<file path="src/rtl/stg4ma_pkg.sv">
// Shared sizes and opcodes for the memory-access stage (stage 4).
package stg4ma_pkg;

    localparam int unsigned SIZE_ADDR   = 16;
    localparam int unsigned SIZE_DATA   = 24;
    localparam int unsigned SIZE_OPC    = 6;
    localparam int unsigned SIZE_TGT_GP = 4;
    localparam int unsigned SIZE_TGT_SR = 3;
    localparam int unsigned HBIT_ADDR   = SIZE_ADDR - 1;

    typedef logic [SIZE_ADDR-1:0]   addr_t;
    typedef logic [SIZE_DATA-1:0]   data_t;
    typedef logic [SIZE_OPC-1:0]    opc_t;
    typedef logic [SIZE_TGT_GP-1:0] tgt_gp_t;
    typedef logic [SIZE_TGT_SR-1:0] tgt_sr_t;

    // Opcode 0 doubles as the NOP bubble seen by writeback.
    localparam opc_t OPC_NOP  = 6'h00;
    localparam opc_t OPC_ADD  = 6'h01;
    localparam opc_t OPC_M_LD = 6'h30;
    localparam opc_t OPC_M_ST = 6'h31;

    function automatic logic is_mem_op(input opc_t opc);
        return (opc == OPC_M_LD) || (opc == OPC_M_ST);
    endfunction

endpackage

</file>
<file path="src/rtl/stg4ma_if.sv">
// Data-memory request/ack port between stage 4 (master) and the memory (slave).
interface stg4ma_if;
    import stg4ma_pkg::*;

    logic  ow_mem_req;
    logic  ow_mem_we;
    addr_t ow_mem_addr;
    data_t ow_mem_wdata;
    logic  iw_mem_ack;
    data_t iw_mem_rdata;

    modport master (
        output ow_mem_req, ow_mem_we, ow_mem_addr, ow_mem_wdata,
        input  iw_mem_ack, iw_mem_rdata
    );

    modport slave (
        input  ow_mem_req, ow_mem_we, ow_mem_addr, ow_mem_wdata,
        output iw_mem_ack, iw_mem_rdata
    );

endinterface

</file>
<file path="src/rtl/stg4ma.sv">
// Pipeline stage 4: registers execute results, runs LD/ST on the data-memory
// port and stalls upstream until ack or timeout.
module stg4ma
    import stg4ma_pkg::*;
#(
    parameter int unsigned TIMEOUT_CYC = 255,
    parameter int unsigned CNT_W       = (TIMEOUT_CYC < 1) ? 1 : $clog2(TIMEOUT_CYC + 1)
) (
    input  logic    iw_clk,
    input  logic    iw_rst,
    input  addr_t   iw_pc,
    input  data_t   iw_instr,
    input  opc_t    iw_opc,
    input  tgt_gp_t iw_tgt_gp,
    input  tgt_sr_t iw_tgt_sr,
    input  data_t   iw_result,
    input  data_t   iw_st_data,
    output logic    ow_stall,
    stg4ma_if.master mem,
    output addr_t   ow_pc,
    output data_t   ow_instr,
    output opc_t    ow_opc,
    output tgt_gp_t ow_tgt_gp,
    output tgt_sr_t ow_tgt_sr,
    output data_t   ow_result,
    output logic    ow_fault
);

    typedef enum logic {
        IDLE = 1'b0,
        WAIT = 1'b1
    } state_e;

    localparam logic [CNT_W-1:0] CNT_LAST = (TIMEOUT_CYC == 0) ? '0 : CNT_W'(TIMEOUT_CYC - 1);
    localparam logic [CNT_W-1:0] CNT_MAX  = '1;

    state_e           state_q;
    logic [CNT_W-1:0] cnt_q;
    logic [CNT_W-1:0] cnt_d;

    addr_t   pc_q;
    data_t   instr_q;
    opc_t    opc_q;
    tgt_gp_t tgt_gp_q;
    tgt_sr_t tgt_sr_q;
    data_t   result_q;
    logic    fault_q;

    logic    req_q;
    logic    we_q;
    addr_t   addr_q;
    data_t   wdata_q;

    logic    is_mem;
    logic    is_ld;
    logic    timeout;
    logic    done;

    always_comb begin
        is_mem   = is_mem_op(iw_opc);
        is_ld    = (iw_opc == OPC_M_LD);
        timeout  = (TIMEOUT_CYC != 0) && (state_q == WAIT) && (cnt_q == CNT_LAST);
        done     = mem.iw_mem_ack || timeout;
        cnt_d    = (cnt_q == CNT_MAX) ? cnt_q : cnt_q + 1'b1;
        ow_stall = ((state_q == IDLE) && is_mem) || ((state_q == WAIT) && !done);
    end

    // pc/instr hold their previous values across bubbles; only opc, targets
    // and result are cleared so writeback sees a NOP.
    always_ff @(posedge iw_clk or posedge iw_rst) begin
        if (iw_rst) begin
            state_q  <= IDLE;
            cnt_q    <= '0;
            pc_q     <= '0;
            instr_q  <= '0;
            opc_q    <= '0;
            tgt_gp_q <= '0;
            tgt_sr_q <= '0;
            result_q <= '0;
            fault_q  <= 1'b0;
            req_q    <= 1'b0;
            we_q     <= 1'b0;
            addr_q   <= '0;
            wdata_q  <= '0;
        end else begin
            fault_q <= 1'b0;
            unique case (state_q)
                IDLE: begin
                    if (is_mem) begin
                        req_q    <= 1'b1;
                        we_q     <= !is_ld;
                        addr_q   <= iw_result[HBIT_ADDR:0];
                        wdata_q  <= iw_st_data;
                        opc_q    <= OPC_NOP;
                        tgt_gp_q <= '0;
                        tgt_sr_q <= '0;
                        result_q <= '0;
                        cnt_q    <= '0;
                        state_q  <= WAIT;
                    end else begin
                        pc_q     <= iw_pc;
                        instr_q  <= iw_instr;
                        opc_q    <= iw_opc;
                        tgt_gp_q <= iw_tgt_gp;
                        tgt_sr_q <= iw_tgt_sr;
                        result_q <= iw_result;
                    end
                end
                WAIT: begin
                    // Ack takes priority over a timeout landing on the same cycle.
                    if (mem.iw_mem_ack) begin
                        pc_q     <= iw_pc;
                        instr_q  <= iw_instr;
                        opc_q    <= iw_opc;
                        tgt_gp_q <= iw_tgt_gp;
                        tgt_sr_q <= iw_tgt_sr;
                        result_q <= is_ld ? mem.iw_mem_rdata : iw_result;
                        req_q    <= 1'b0;
                        state_q  <= IDLE;
                    end else if (timeout) begin
                        req_q    <= 1'b0;
                        fault_q  <= 1'b1;
                        opc_q    <= OPC_NOP;
                        tgt_gp_q <= '0;
                        tgt_sr_q <= '0;
                        result_q <= '0;
                        state_q  <= IDLE;
                    end else begin
                        opc_q    <= OPC_NOP;
                        tgt_gp_q <= '0;
                        tgt_sr_q <= '0;
                        result_q <= '0;
                        cnt_q    <= cnt_d;
                    end
                end
                default: state_q <= IDLE;
            endcase
        end
    end

    assign mem.ow_mem_req   = req_q;
    assign mem.ow_mem_we    = we_q;
    assign mem.ow_mem_addr  = addr_q;
    assign mem.ow_mem_wdata = wdata_q;

    assign ow_pc     = pc_q;
    assign ow_instr  = instr_q;
    assign ow_opc    = opc_q;
    assign ow_tgt_gp = tgt_gp_q;
    assign ow_tgt_sr = tgt_sr_q;
    assign ow_result = result_q;
    assign ow_fault  = fault_q;

endmodule

</file>
<file path="src/flat_wrapper.sv">
// flat-port wrapper written by rule: the top's interface ports become plain ports
module stg4ma_flat import stg4ma_pkg::*;
#(
    parameter int unsigned TIMEOUT_CYC = 255,
    parameter int unsigned CNT_W       = (TIMEOUT_CYC < 1) ? 1 : $clog2(TIMEOUT_CYC + 1)
)
  (iw_clk, iw_rst, iw_pc, iw_instr, iw_opc, iw_tgt_gp, iw_tgt_sr, iw_result, iw_st_data, ow_stall, ow_pc, ow_instr, ow_opc, ow_tgt_gp, ow_tgt_sr, ow_result, ow_fault, mem_ow_mem_req, mem_ow_mem_we, mem_ow_mem_addr, mem_ow_mem_wdata, mem_iw_mem_ack, mem_iw_mem_rdata);
  stg4ma_if mem_i ();
  input  logic iw_clk;
  input  logic iw_rst;
  input  addr_t iw_pc;
  input  data_t iw_instr;
  input  opc_t iw_opc;
  input  tgt_gp_t iw_tgt_gp;
  input  tgt_sr_t iw_tgt_sr;
  input  data_t iw_result;
  input  data_t iw_st_data;
  output logic ow_stall;
  output addr_t ow_pc;
  output data_t ow_instr;
  output opc_t ow_opc;
  output tgt_gp_t ow_tgt_gp;
  output tgt_sr_t ow_tgt_sr;
  output data_t ow_result;
  output logic ow_fault;
  output wire logic [$bits(mem_i.ow_mem_req)-1:0] mem_ow_mem_req;
  output wire logic [$bits(mem_i.ow_mem_we)-1:0] mem_ow_mem_we;
  output wire logic [$bits(mem_i.ow_mem_addr)-1:0] mem_ow_mem_addr;
  output wire logic [$bits(mem_i.ow_mem_wdata)-1:0] mem_ow_mem_wdata;
  input wire logic [$bits(mem_i.iw_mem_ack)-1:0] mem_iw_mem_ack;
  input wire logic [$bits(mem_i.iw_mem_rdata)-1:0] mem_iw_mem_rdata;
  assign mem_ow_mem_req = mem_i.ow_mem_req;
  assign mem_ow_mem_we = mem_i.ow_mem_we;
  assign mem_ow_mem_addr = mem_i.ow_mem_addr;
  assign mem_ow_mem_wdata = mem_i.ow_mem_wdata;
  assign mem_i.iw_mem_ack = mem_iw_mem_ack;
  assign mem_i.iw_mem_rdata = mem_iw_mem_rdata;
  stg4ma #(.TIMEOUT_CYC(TIMEOUT_CYC), .CNT_W(CNT_W)) u_core (.iw_clk(iw_clk), .iw_rst(iw_rst), .iw_pc(iw_pc), .iw_instr(iw_instr), .iw_opc(iw_opc), .iw_tgt_gp(iw_tgt_gp), .iw_tgt_sr(iw_tgt_sr), .iw_result(iw_result), .iw_st_data(iw_st_data), .ow_stall(ow_stall), .mem(mem_i), .ow_pc(ow_pc), .ow_instr(ow_instr), .ow_opc(ow_opc), .ow_tgt_gp(ow_tgt_gp), .ow_tgt_sr(ow_tgt_sr), .ow_result(ow_result), .ow_fault(ow_fault));
endmodule
</file>
<file path="config.mk">
export PLATFORM = ihp-sg13g2
export DESIGN_NAME = stg4ma_flat
export DESIGN_NICKNAME = d
export VERILOG_FILES = /design/src/rtl/stg4ma_pkg.sv /design/src/rtl/stg4ma_if.sv /design/src/rtl/stg4ma.sv /design/src/flat_wrapper.sv
export SDC_FILE = /design/constraint.sdc
export NUM_CORES = 1
export LEC_CHECK = 0
export ABC_AREA = 1
export BUFFER_PORTS_ARGS = -buffer_cell sg13g2_buf_2
export CAP_MARGIN = 20
export CORE_ASPECT_RATIO = 0.5
export CORE_UTILIZATION = 45
export CTS_BUF_LIST = sg13g2_buf_8
export CTS_CLUSTER_SIZE = 6
export DETAILED_ROUTE_END_ITERATION = 6
export PLACE_DENSITY = 0.85
export RECOVER_POWER = 25
export SYNTH_ARGS = -nofsm -noshare
export SYNTH_HDL_FRONTEND = slang
export SYNTH_SLANG_ARGS = --single-unit
export TNS_END_PERCENT = 100
</file>
<file path="constraint.sdc">
create_clock -name iw_clk -period 3.2 [get_ports iw_clk]
set_clock_uncertainty 0.1 [all_clocks]
set_input_delay 0.32 -clock iw_clk [delete_from_list [all_inputs] [get_ports iw_clk]]
set_output_delay 0.32 -clock iw_clk [all_outputs]
set_load 0.005 [all_outputs]
</file>
==> run_results.csv, run 1 <==
group,metric,value,unit
routing,routed_wl,23.83,mm
die,rows,26,
sta,clock.fmax,561.6,MHz
pwr,swShare,16.73,%
worst_setup_path,crit_top_cell,"buf_1",
routing,postRouteAntennaNets,0,
sta,fin_crit,1781,ps
synth,synth_largest_area_cell,"dfrbpq_1",
sta,drv_slew,0,
cts,root_buffer,"buf_8",
cts,clock_latency,290,ps
cts,clockBufferDepth,3,
pwr,p_clk_share,37.0,%
global_route,antenna_found_initial,0,
pwr,vdd_ir_drop_max,4618,uV
sta,finalCritPeriodShare,55.65,%
worst_setup_path,worstPathRequired,3250,ps
worst_setup_path,cp-start-kind,"register",
placed_design,port_buffers,248,
die,die_x,241.2,um
worst_setup_path,path_cells,"inv_1 -> nand3_1 -> nand2_2 -> buf_1 -> buf_1 -> buf_1 -> nand2_1 -> o21ai_1",
synth,ys_warn_count,1,
synth,ys_seq_elements,129,
global_route,grt_max_degree,17,
placed_design,post-place-ws,1361,ps
routing,first_pass_iters,5,
routing,viasPerCell,5.647,
final_layout,final.fill_count,961,
worst_setup_path,cp_slowest_cell,"nand3_1",
global_route,gr-usage-all-layers,9.357,%
final_layout,fin_nets,939,
placed_design,hpwlAfterDp,19.11,mm
worst_setup_path,rrSetupSlack,1420,ps
synth,yosysTopAreaCellShare,66.03,%
global_route,grt_pass1_wl,35.09,mm
synth,synth.distinct_cells,21,
routing,dr.max_layer_used,"Metal4",
synth,seq_area_frac_synth,66.03,%
routing,wire_per_inst,29.42,um
cts,clk_pin_slew,20,ps
cts,numCtsBuffers,49,
pwr,internal_power,3.703,mW
status,status,"finished with violations",
sta,drv_fanout,1,
cts,cts-resized-gates,0,
worst_setup_path,path_delay_family,"buffers and inverters",
sta,setup_ws,1419,ps
synth,synthCells,484,
die,core-area,0.02024,mm2
sta,hold_violations,0,
hold_path,min_path_type,"in -> reg",
worst_setup_path,crit_path_max_incr_delay,340,ps
routing,route.metal4.wl,1.041,mm
cts,htreeDepth,5,
sta,slew_headroom,87.44,%
synth,synth_fp_nets,612,
flow_run,maxCapViolCount,0,
worst_setup_path,crit_buf_inv,4,
cts,postCtsHoldBufs,0,
pwr,combinationalPowerShare,8.1,%
cts,cts_setup_buffers,0,
die,fp.dieArea,0.03332,mm2
synth,synthesis.area,0.009571,mm2
status,violations,"fanout limit",
worst_setup_path,crit_type,"reg -> reg",
die,die_h,138.1,um
worst_setup_path,cp-end-kind,"register",
cts,cts_sinks,129,
routing,drc_errors,0,
synth,syn_avg_cell_area,19.77,um2
die,io_pins,249,
synth,synth.area.top_cells,"dfrbpq_1 66%, nand2_1 11%, mux2_1 7.6%, o21ai_1 4.0%, inv_1 2.9%",
sta,setup_violations,0,
sta,rsz0062_at_grt,"no",
final_layout,areaGrowthSynthToFinish,35.37,%
routing,wirelength_metal2,15.03,mm
sta,max_slew.worst_pin.slew,315.0,ps
pwr,seqPwrFrac,54.9,%
global_route,grt_pass1_vias,4446,
pwr,p_leak,560.7,nW
cts,cts_tree,"built",
pwr,power.density,343.3,mW/mm2
placed_design,routabilityCongestion,0.5125,
die,start_util,47.29,%
final_layout,drive_gt1_share,32.84,%
final_layout,postLayoutCoreUtil,64.02,%
routing,wl_metal3,7.760,mm
routing,route.vias.total,4574,
global_route,grt-ovfl-total,0,
pwr,power.switching,0.7442,mW
die,nWellTaps,0,
routing,drtIter0Drc,388,
worst_setup_path,critPathMaxFanout,8,
worst_setup_path,cp.arrival,1830,ps
sta,fin_tns_setup,0,ps
final_layout,n_antenna_cell,0,
-- power by group through the flow --
stage	Clock, mW	Sequential, mW	Combinational, mW
CTS	1.66	2.45	0.372
floorplan	0	2.46	0.124
finish	1.64	2.44	0.360
detailed placement	0	2.46	0.370
global placement	0	2.45	0.361
global route	1.74	2.46	0.392
-- cell families after synthesis --
family / synth area share [%]
flops: 66.03
buf+inv: 6.237
compound gates: 4.076
simple gates: 16.08
mux: 7.583
-- metal layers --
| metal | vias up | GRT usage [%] |
|---|---|---|
| Metal1 | 2281 | - |
| Metal2 | 2147 | 28.39 |
| Metal3 | 146 | 10.84 |
| Metal4 | 0 | 0.2364 |
| Metal5 | - | 0 |
-- path summary, 6_finish.rpt --
check,depth (start not counted),to,startpoint
max,8,u_core.ow_pc[0]$_DFFE_PP0P_,u_core.state_q$_DFF_PP0_
min,2,u_core.ow_tgt_gp[0]$_DFF_PP0_,iw_tgt_gp[0]
max reg2reg,8,u_core.ow_pc[0]$_DFFE_PP0P_,u_core.state_q$_DFF_PP0_
min reg2reg,2,u_core.cnt_q[7]$_DFFE_PP0P_,u_core.cnt_q[7]$_DFFE_PP0P_
max in group asynchronous,6,u_core.ow_result[16]$_DFF_PP0_,iw_rst
min in group asynchronous,2,u_core.mem.ow_mem_wdata[15]$_DFFE_PP0P_,iw_rst
-- cells in the mapped netlist --
cell type  instances
inv_2              2
nor3_2             3
nor2b_2            1
nand2b_1           1
inv_4              1
nand3_1           11
o21ai_1           42
buf_2             11
dfrbpq_1         129
nor2_1            17
nor2b_1           10
inv_1             51
nor3_1             5
mux2_1            40
nand2_2            4
a21oi_1            1
buf_4              2
and2_1             1
nand4_1            1
nand2_1          144
buf_8              7
-- registers in the layout (all words and copies together), names as in the netlist --
| name | count |
|---|---|
| u_core.mem.ow_mem_we | 1 |
| u_core.ow_pc | 16 |
| u_core.ow_opc | 6 |
| u_core.ow_fault | 1 |
| u_core.cnt_q | 8 |
| u_core.mem.ow_mem_wdata | 24 |
| u_core.ow_instr | 24 |
| u_core.ow_tgt_gp | 4 |
| u_core.mem.ow_mem_req | 1 |
| u_core.ow_result | 24 |
| u_core.mem.ow_mem_addr | 16 |
| u_core.ow_tgt_sr | 3 |
| u_core.state_q | 1 |
-- per-stage QoR --
stage | hold slack [ps] | instances | area [um2] | power [mW]
6_report | 77.18 | 810 | 12960 | 4.448
3_5_place_dp | 180.0 | 760 | 11880 | 2.828
3_3_place_gp | 177.1 | 760 | 11880 | 2.814
4_1_cts | 68.03 | 810 | 13040 | 4.477
2_1_floorplan | 165.8 | 484 | 9571 | 2.588
5_1_grt | 55.06 | 810 | 12960 | 4.592
-- cell type report --
| cell class | instances | area [um2] | share of cell area (%) |
|---|---|---|---|
| Multi-Input combinational cell | 281 | 2654 | 20.49 |
| Clock inverter | 1 | 5.443 | 0.04201 |
| Clock buffer | 49 | 1156 | 8.920 |
| Timing Repair Buffer | 296 | 2524 | 19.48 |
| Sequential cell | 129 | 6320 | 48.77 |
| Inverter | 54 | 297.6 | 2.297 |
-- cells in the final DEF (no fill, tap or decap), types with 2 or more instances in the layout --
cell type,instances
buf_1,89
inv_2,2
o21ai_1,42
nor2b_1,10
buf_2,207
dfrbpq_1,129
mux2_1,40
buf_8,49
nor3_1,5
nor3_2,3
nor2_1,17
nand3_1,11
nand2_2,4
nand2_1,144
inv_1,53
Power figures use the tool's default switching activity.
==> run 2, diff against run 1 <==
--- a/config.mk
+++ b/config.mk
@@ -5,15 +5,15 @@
 export SDC_FILE = /design/constraint.sdc
 export NUM_CORES = 1
 export LEC_CHECK = 0
-export ABC_AREA = 1
+export ABC_AREA = 0
 export BUFFER_PORTS_ARGS = -buffer_cell sg13g2_buf_2
 export CAP_MARGIN = 20
 export CORE_ASPECT_RATIO = 0.5
-export CORE_UTILIZATION = 45
+export CORE_UTILIZATION = 44
 export CTS_BUF_LIST = sg13g2_buf_8
 export CTS_CLUSTER_SIZE = 6
 export DETAILED_ROUTE_END_ITERATION = 6
-export PLACE_DENSITY = 0.85
+export PLACE_DENSITY = 0.87
 export RECOVER_POWER = 25
 export SYNTH_ARGS = -nofsm -noshare
 export SYNTH_HDL_FRONTEND = slang
==> constraint.sdc (replaced) <==
create_clock -name iw_clk -period 1.55 [get_ports iw_clk]
set_clock_uncertainty 0.1 [all_clocks]
set_input_delay 0.155 -clock iw_clk [delete_from_list [all_inputs] [get_ports iw_clk]]
set_output_delay 0.155 -clock iw_clk [all_outputs]
set_load 0.005 [all_outputs]
==> run 2 against run 1 <==
Effect of this change:
- the run ends with fanout limit, setup timing unresolved
- wire length increased by 33%
- cell count increased by 7.8%
- critical path depth increased by 1
- register-to-register slack got worse by 1400 ps
- global-route usage increased by 2.8 points
- critical endpoint is now u_core.ow_result[11]$_DFF_PP0_
- highest routed layer is now Metal5
==> run_results.csv, run 2 <==
group,metric,value,unit
pwr,total_power,9.845,mW
sta,slew_headroom,88.38,%
final_layout,drive_gt1_share,27.38,%
die,start_util,46.20,%
final_layout,fin_area,0.01501,mm2
pwr,vdd_ir_drop_max,11140,uV
flow_run,maxCapViolCount,0,
synth,synthMuxAreaShare,12.48,%
synth,synth_ff_type,"dfrbpq_1",
global_route,grt_max_degree,17,
synth,ys_warn_count,1,
die,die_h,137.8,um
sta,max_slew.worst_pin.slew,291.5,ps
die,nWellTaps,0,
placed_design,place_area,0.01178,mm2
sta,hold_slack,80.22,ps
worst_setup_path,cp-end-kind,"register",
worst_setup_path,reg2reg_depth,6,
hold_path,hold_depth,3,
sta,clock.fmax,644.8,MHz
final_layout,fin_nets,1002,
sta,drv_fanout,1,
cts,clock_latency,300,ps
routing,routed_wl,31.68,mm
worst_setup_path,r2r-start,"u_core.state_q$_DFF_PP0_",
placed_design,routabilityCongestion,0.5203,
worst_setup_path,critPathMaxFanout,8,
synth,ys_seq_elements,129,
routing,wire_per_inst,36.29,um
sta,setup_ws,-0.8155,ps
worst_setup_path,timing.rr.end,"u_core.mem.ow_mem_addr[0]$_DFFE_PP0P_",
die,core-area,0.02014,mm2
synth,synthesis.area,0.009306,mm2
routing,viasPerCell,6.339,
synth,synth_comb_area_leader,"multiplexers",
global_route,antenna_found_initial,0,
final_layout,most-common-layout-cells,"176 x buf_2, 131 x buf_1, 130 x dlygate4sd3_1",
synth,seq_area_frac_synth,67.91,%
synth,synth_xor_xnor_area_share,0,%
global_route,grt.metal4_usage,1.797,%
sta,fin_crit,1551,ps
worst_setup_path,cp.arrival,1630,ps
sta,hold_violations,0,
cts,clk_pin_slew,20,ps
die,fp.dieArea,0.03317,mm2
cts,cts_tree,"built",
global_route,grt_pass1_vias,5246,
global_route,gr-usage-metal2,35.91,%
global_route,grt_use_metal3,13.55,%
status,status,"finished with violations",
final_layout,n_antenna_cell,0,
global_route,grt-ovfl-total,0,
worst_setup_path,worstPathRequired,1630,ps
worst_setup_path,cp-start-kind,"input pin",
final_layout,areaGrowthSynthToFinish,61.34,%
sta,drv_slew,0,
hold_path,min_path_type,"in -> reg",
global_route,gr-usage-all-layers,12.11,%
synth,yosysTopAreaCellShare,67.91,%
cts,clockBufferDepth,3,
synth,synthTopCellsByCount,"129 x dfrbpq_1, 64 x mux2_1, 51 x o21ai_1",
synth,synth_largest_area_cell,"dfrbpq_1",
cts,root_buffer,"buf_8",
final_layout,final_common_cell,"buf_2",
die,die_x,240.7,um
pwr,power.density,655.7,mW/mm2
placed_design,port_buffers,248,
sta,finalCritPeriodShare,100.1,%
worst_setup_path,crit_type,"in -> reg",
worst_setup_path,rrSetupSlack,10,ps
sta,setup_violations,1,
pwr,p_leak,479.4,nW
synth,synth_compound_area_share,5.654,%
final_layout,postLayoutCoreUtil,74.54,%
hold_path,hp-start,"mem_iw_mem_ack",
sta,fin_tns_setup,-0.8155,ps
synth,synthSimpleGateAreaFrac,9.651,%
cts,htreeDepth,5,
cts,numCtsBuffers,49,
die,rows,26,
synth,syn_avg_cell_area,23.09,um2
cts,cts_sinks,129,
routing,drtIter0Drc,555,
synth,synth.distinct_cells,30,
placed_design,hpwlAfterDp,18.72,mm
routing,route.vias.total,5534,
routing,first_pass_iters,5,
die,io_pins,249,
hold_path,hold_end,"u_core.cnt_q[5]$_DFFE_PP0P_",
status,violations,"fanout limit, setup timing",
synth,synthCells,403,
synth,synth.area.top_cells,"dfrbpq_1 68%, mux2_1 12%, o21ai_1 5.0%, nand2_1 3.5%, inv_1 1.6%",
global_route,busiest_layer,"Metal2",
routing,drc_errors,0,
global_route,grt_pass1_wl,44.80,mm
synth,synth_fp_nets,531,
routing,postRouteAntennaNets,0,
synth,yosys.cell_count.top_type,"dfrbpq_1",
final_layout,final.fill_count,788,
-- run 2: routing by layer --
| layer | vias to the layer above | wire (um) |
|---|---|---|
| Metal3 | 422 | 10050 |
| Metal2 | 2680 | 18120 |
| Metal4 | 16 | 3463 |
| Metal1 | 2416 | - |
| Metal5 | - | 51 |
-- run 2: worst max-delay path, stage by stage --
cell	delay, ps
dlygate4sd3_1	380
buf_2	100
nand2b_1	100
nor4_2	200
buf_8	150
buf_1	80
nand2_1	50
o21ai_1	40
dlygate4sd3_1	380
-- run 2: cells by family (layout without fill, tap and decap cells) --
family,count (synthesis),count (layout)
flops,129,129
simple gates,102,102
mux,64,64
compound gates,57,57
buf+inv,51,521
-- run 2: metrics by stage --
step | std cells | setup slack (ps)
floorplan | 403 | 458.8
global placement | 684 | 156.4
detailed placement | 684 | 125.2
CTS | 864 | 11.64
global route | 873 | -41.21
finish | 873 | -0.8155
-- run 2: where the power goes --
part,switching [mW],internal [mW]
Clock,1.16,2.31
Combinational,0.496,0.618
Sequential,0.233,5.03
Total,1.89,7.95
-- run 2: how the worst max path moves through the flow --
stage | start | endpoint
after CTS | u_core.state_q$_DFF_PP0_ | ow_stall
after floorplan | u_core.state_q$_DFF_PP0_ | u_core.ow_pc[0]$_DFFE_PP0P_
after global placement | iw_opc[2] | u_core.mem.ow_mem_wdata[12]$_DFFE_PP0P_
after global routing | u_core.state_q$_DFF_PP0_ | u_core.mem.ow_mem_addr[0]$_DFFE_PP0P_
final | iw_opc[0] | u_core.ow_result[11]$_DFF_PP0_
after detailed placement | iw_opc[2] | u_core.mem.ow_mem_wdata[17]$_DFFE_PP0P_
-- run 2: final cells by class --
cell class              instances  area, um2  share of cell area (%)
inverters                      29      163.3                   1.088
clock buffers                  49       1156                   7.698
repair buffers                442       4770                   31.77
multi-input cells             223       2593                   17.27
clock inverters                 1      5.443                 0.03625
flip-flops and latches        129       6327                   42.14
-- run 2: timing repair --
action                                  in CTS  in global routing
pin swaps                                    1                  6
hold buffers                               130                  0
setup buffers                                0                  9
endpoints found under the setup margin       1                 21
hold endpoints to repair                   118                  0
gates resized for setup                      1                  7
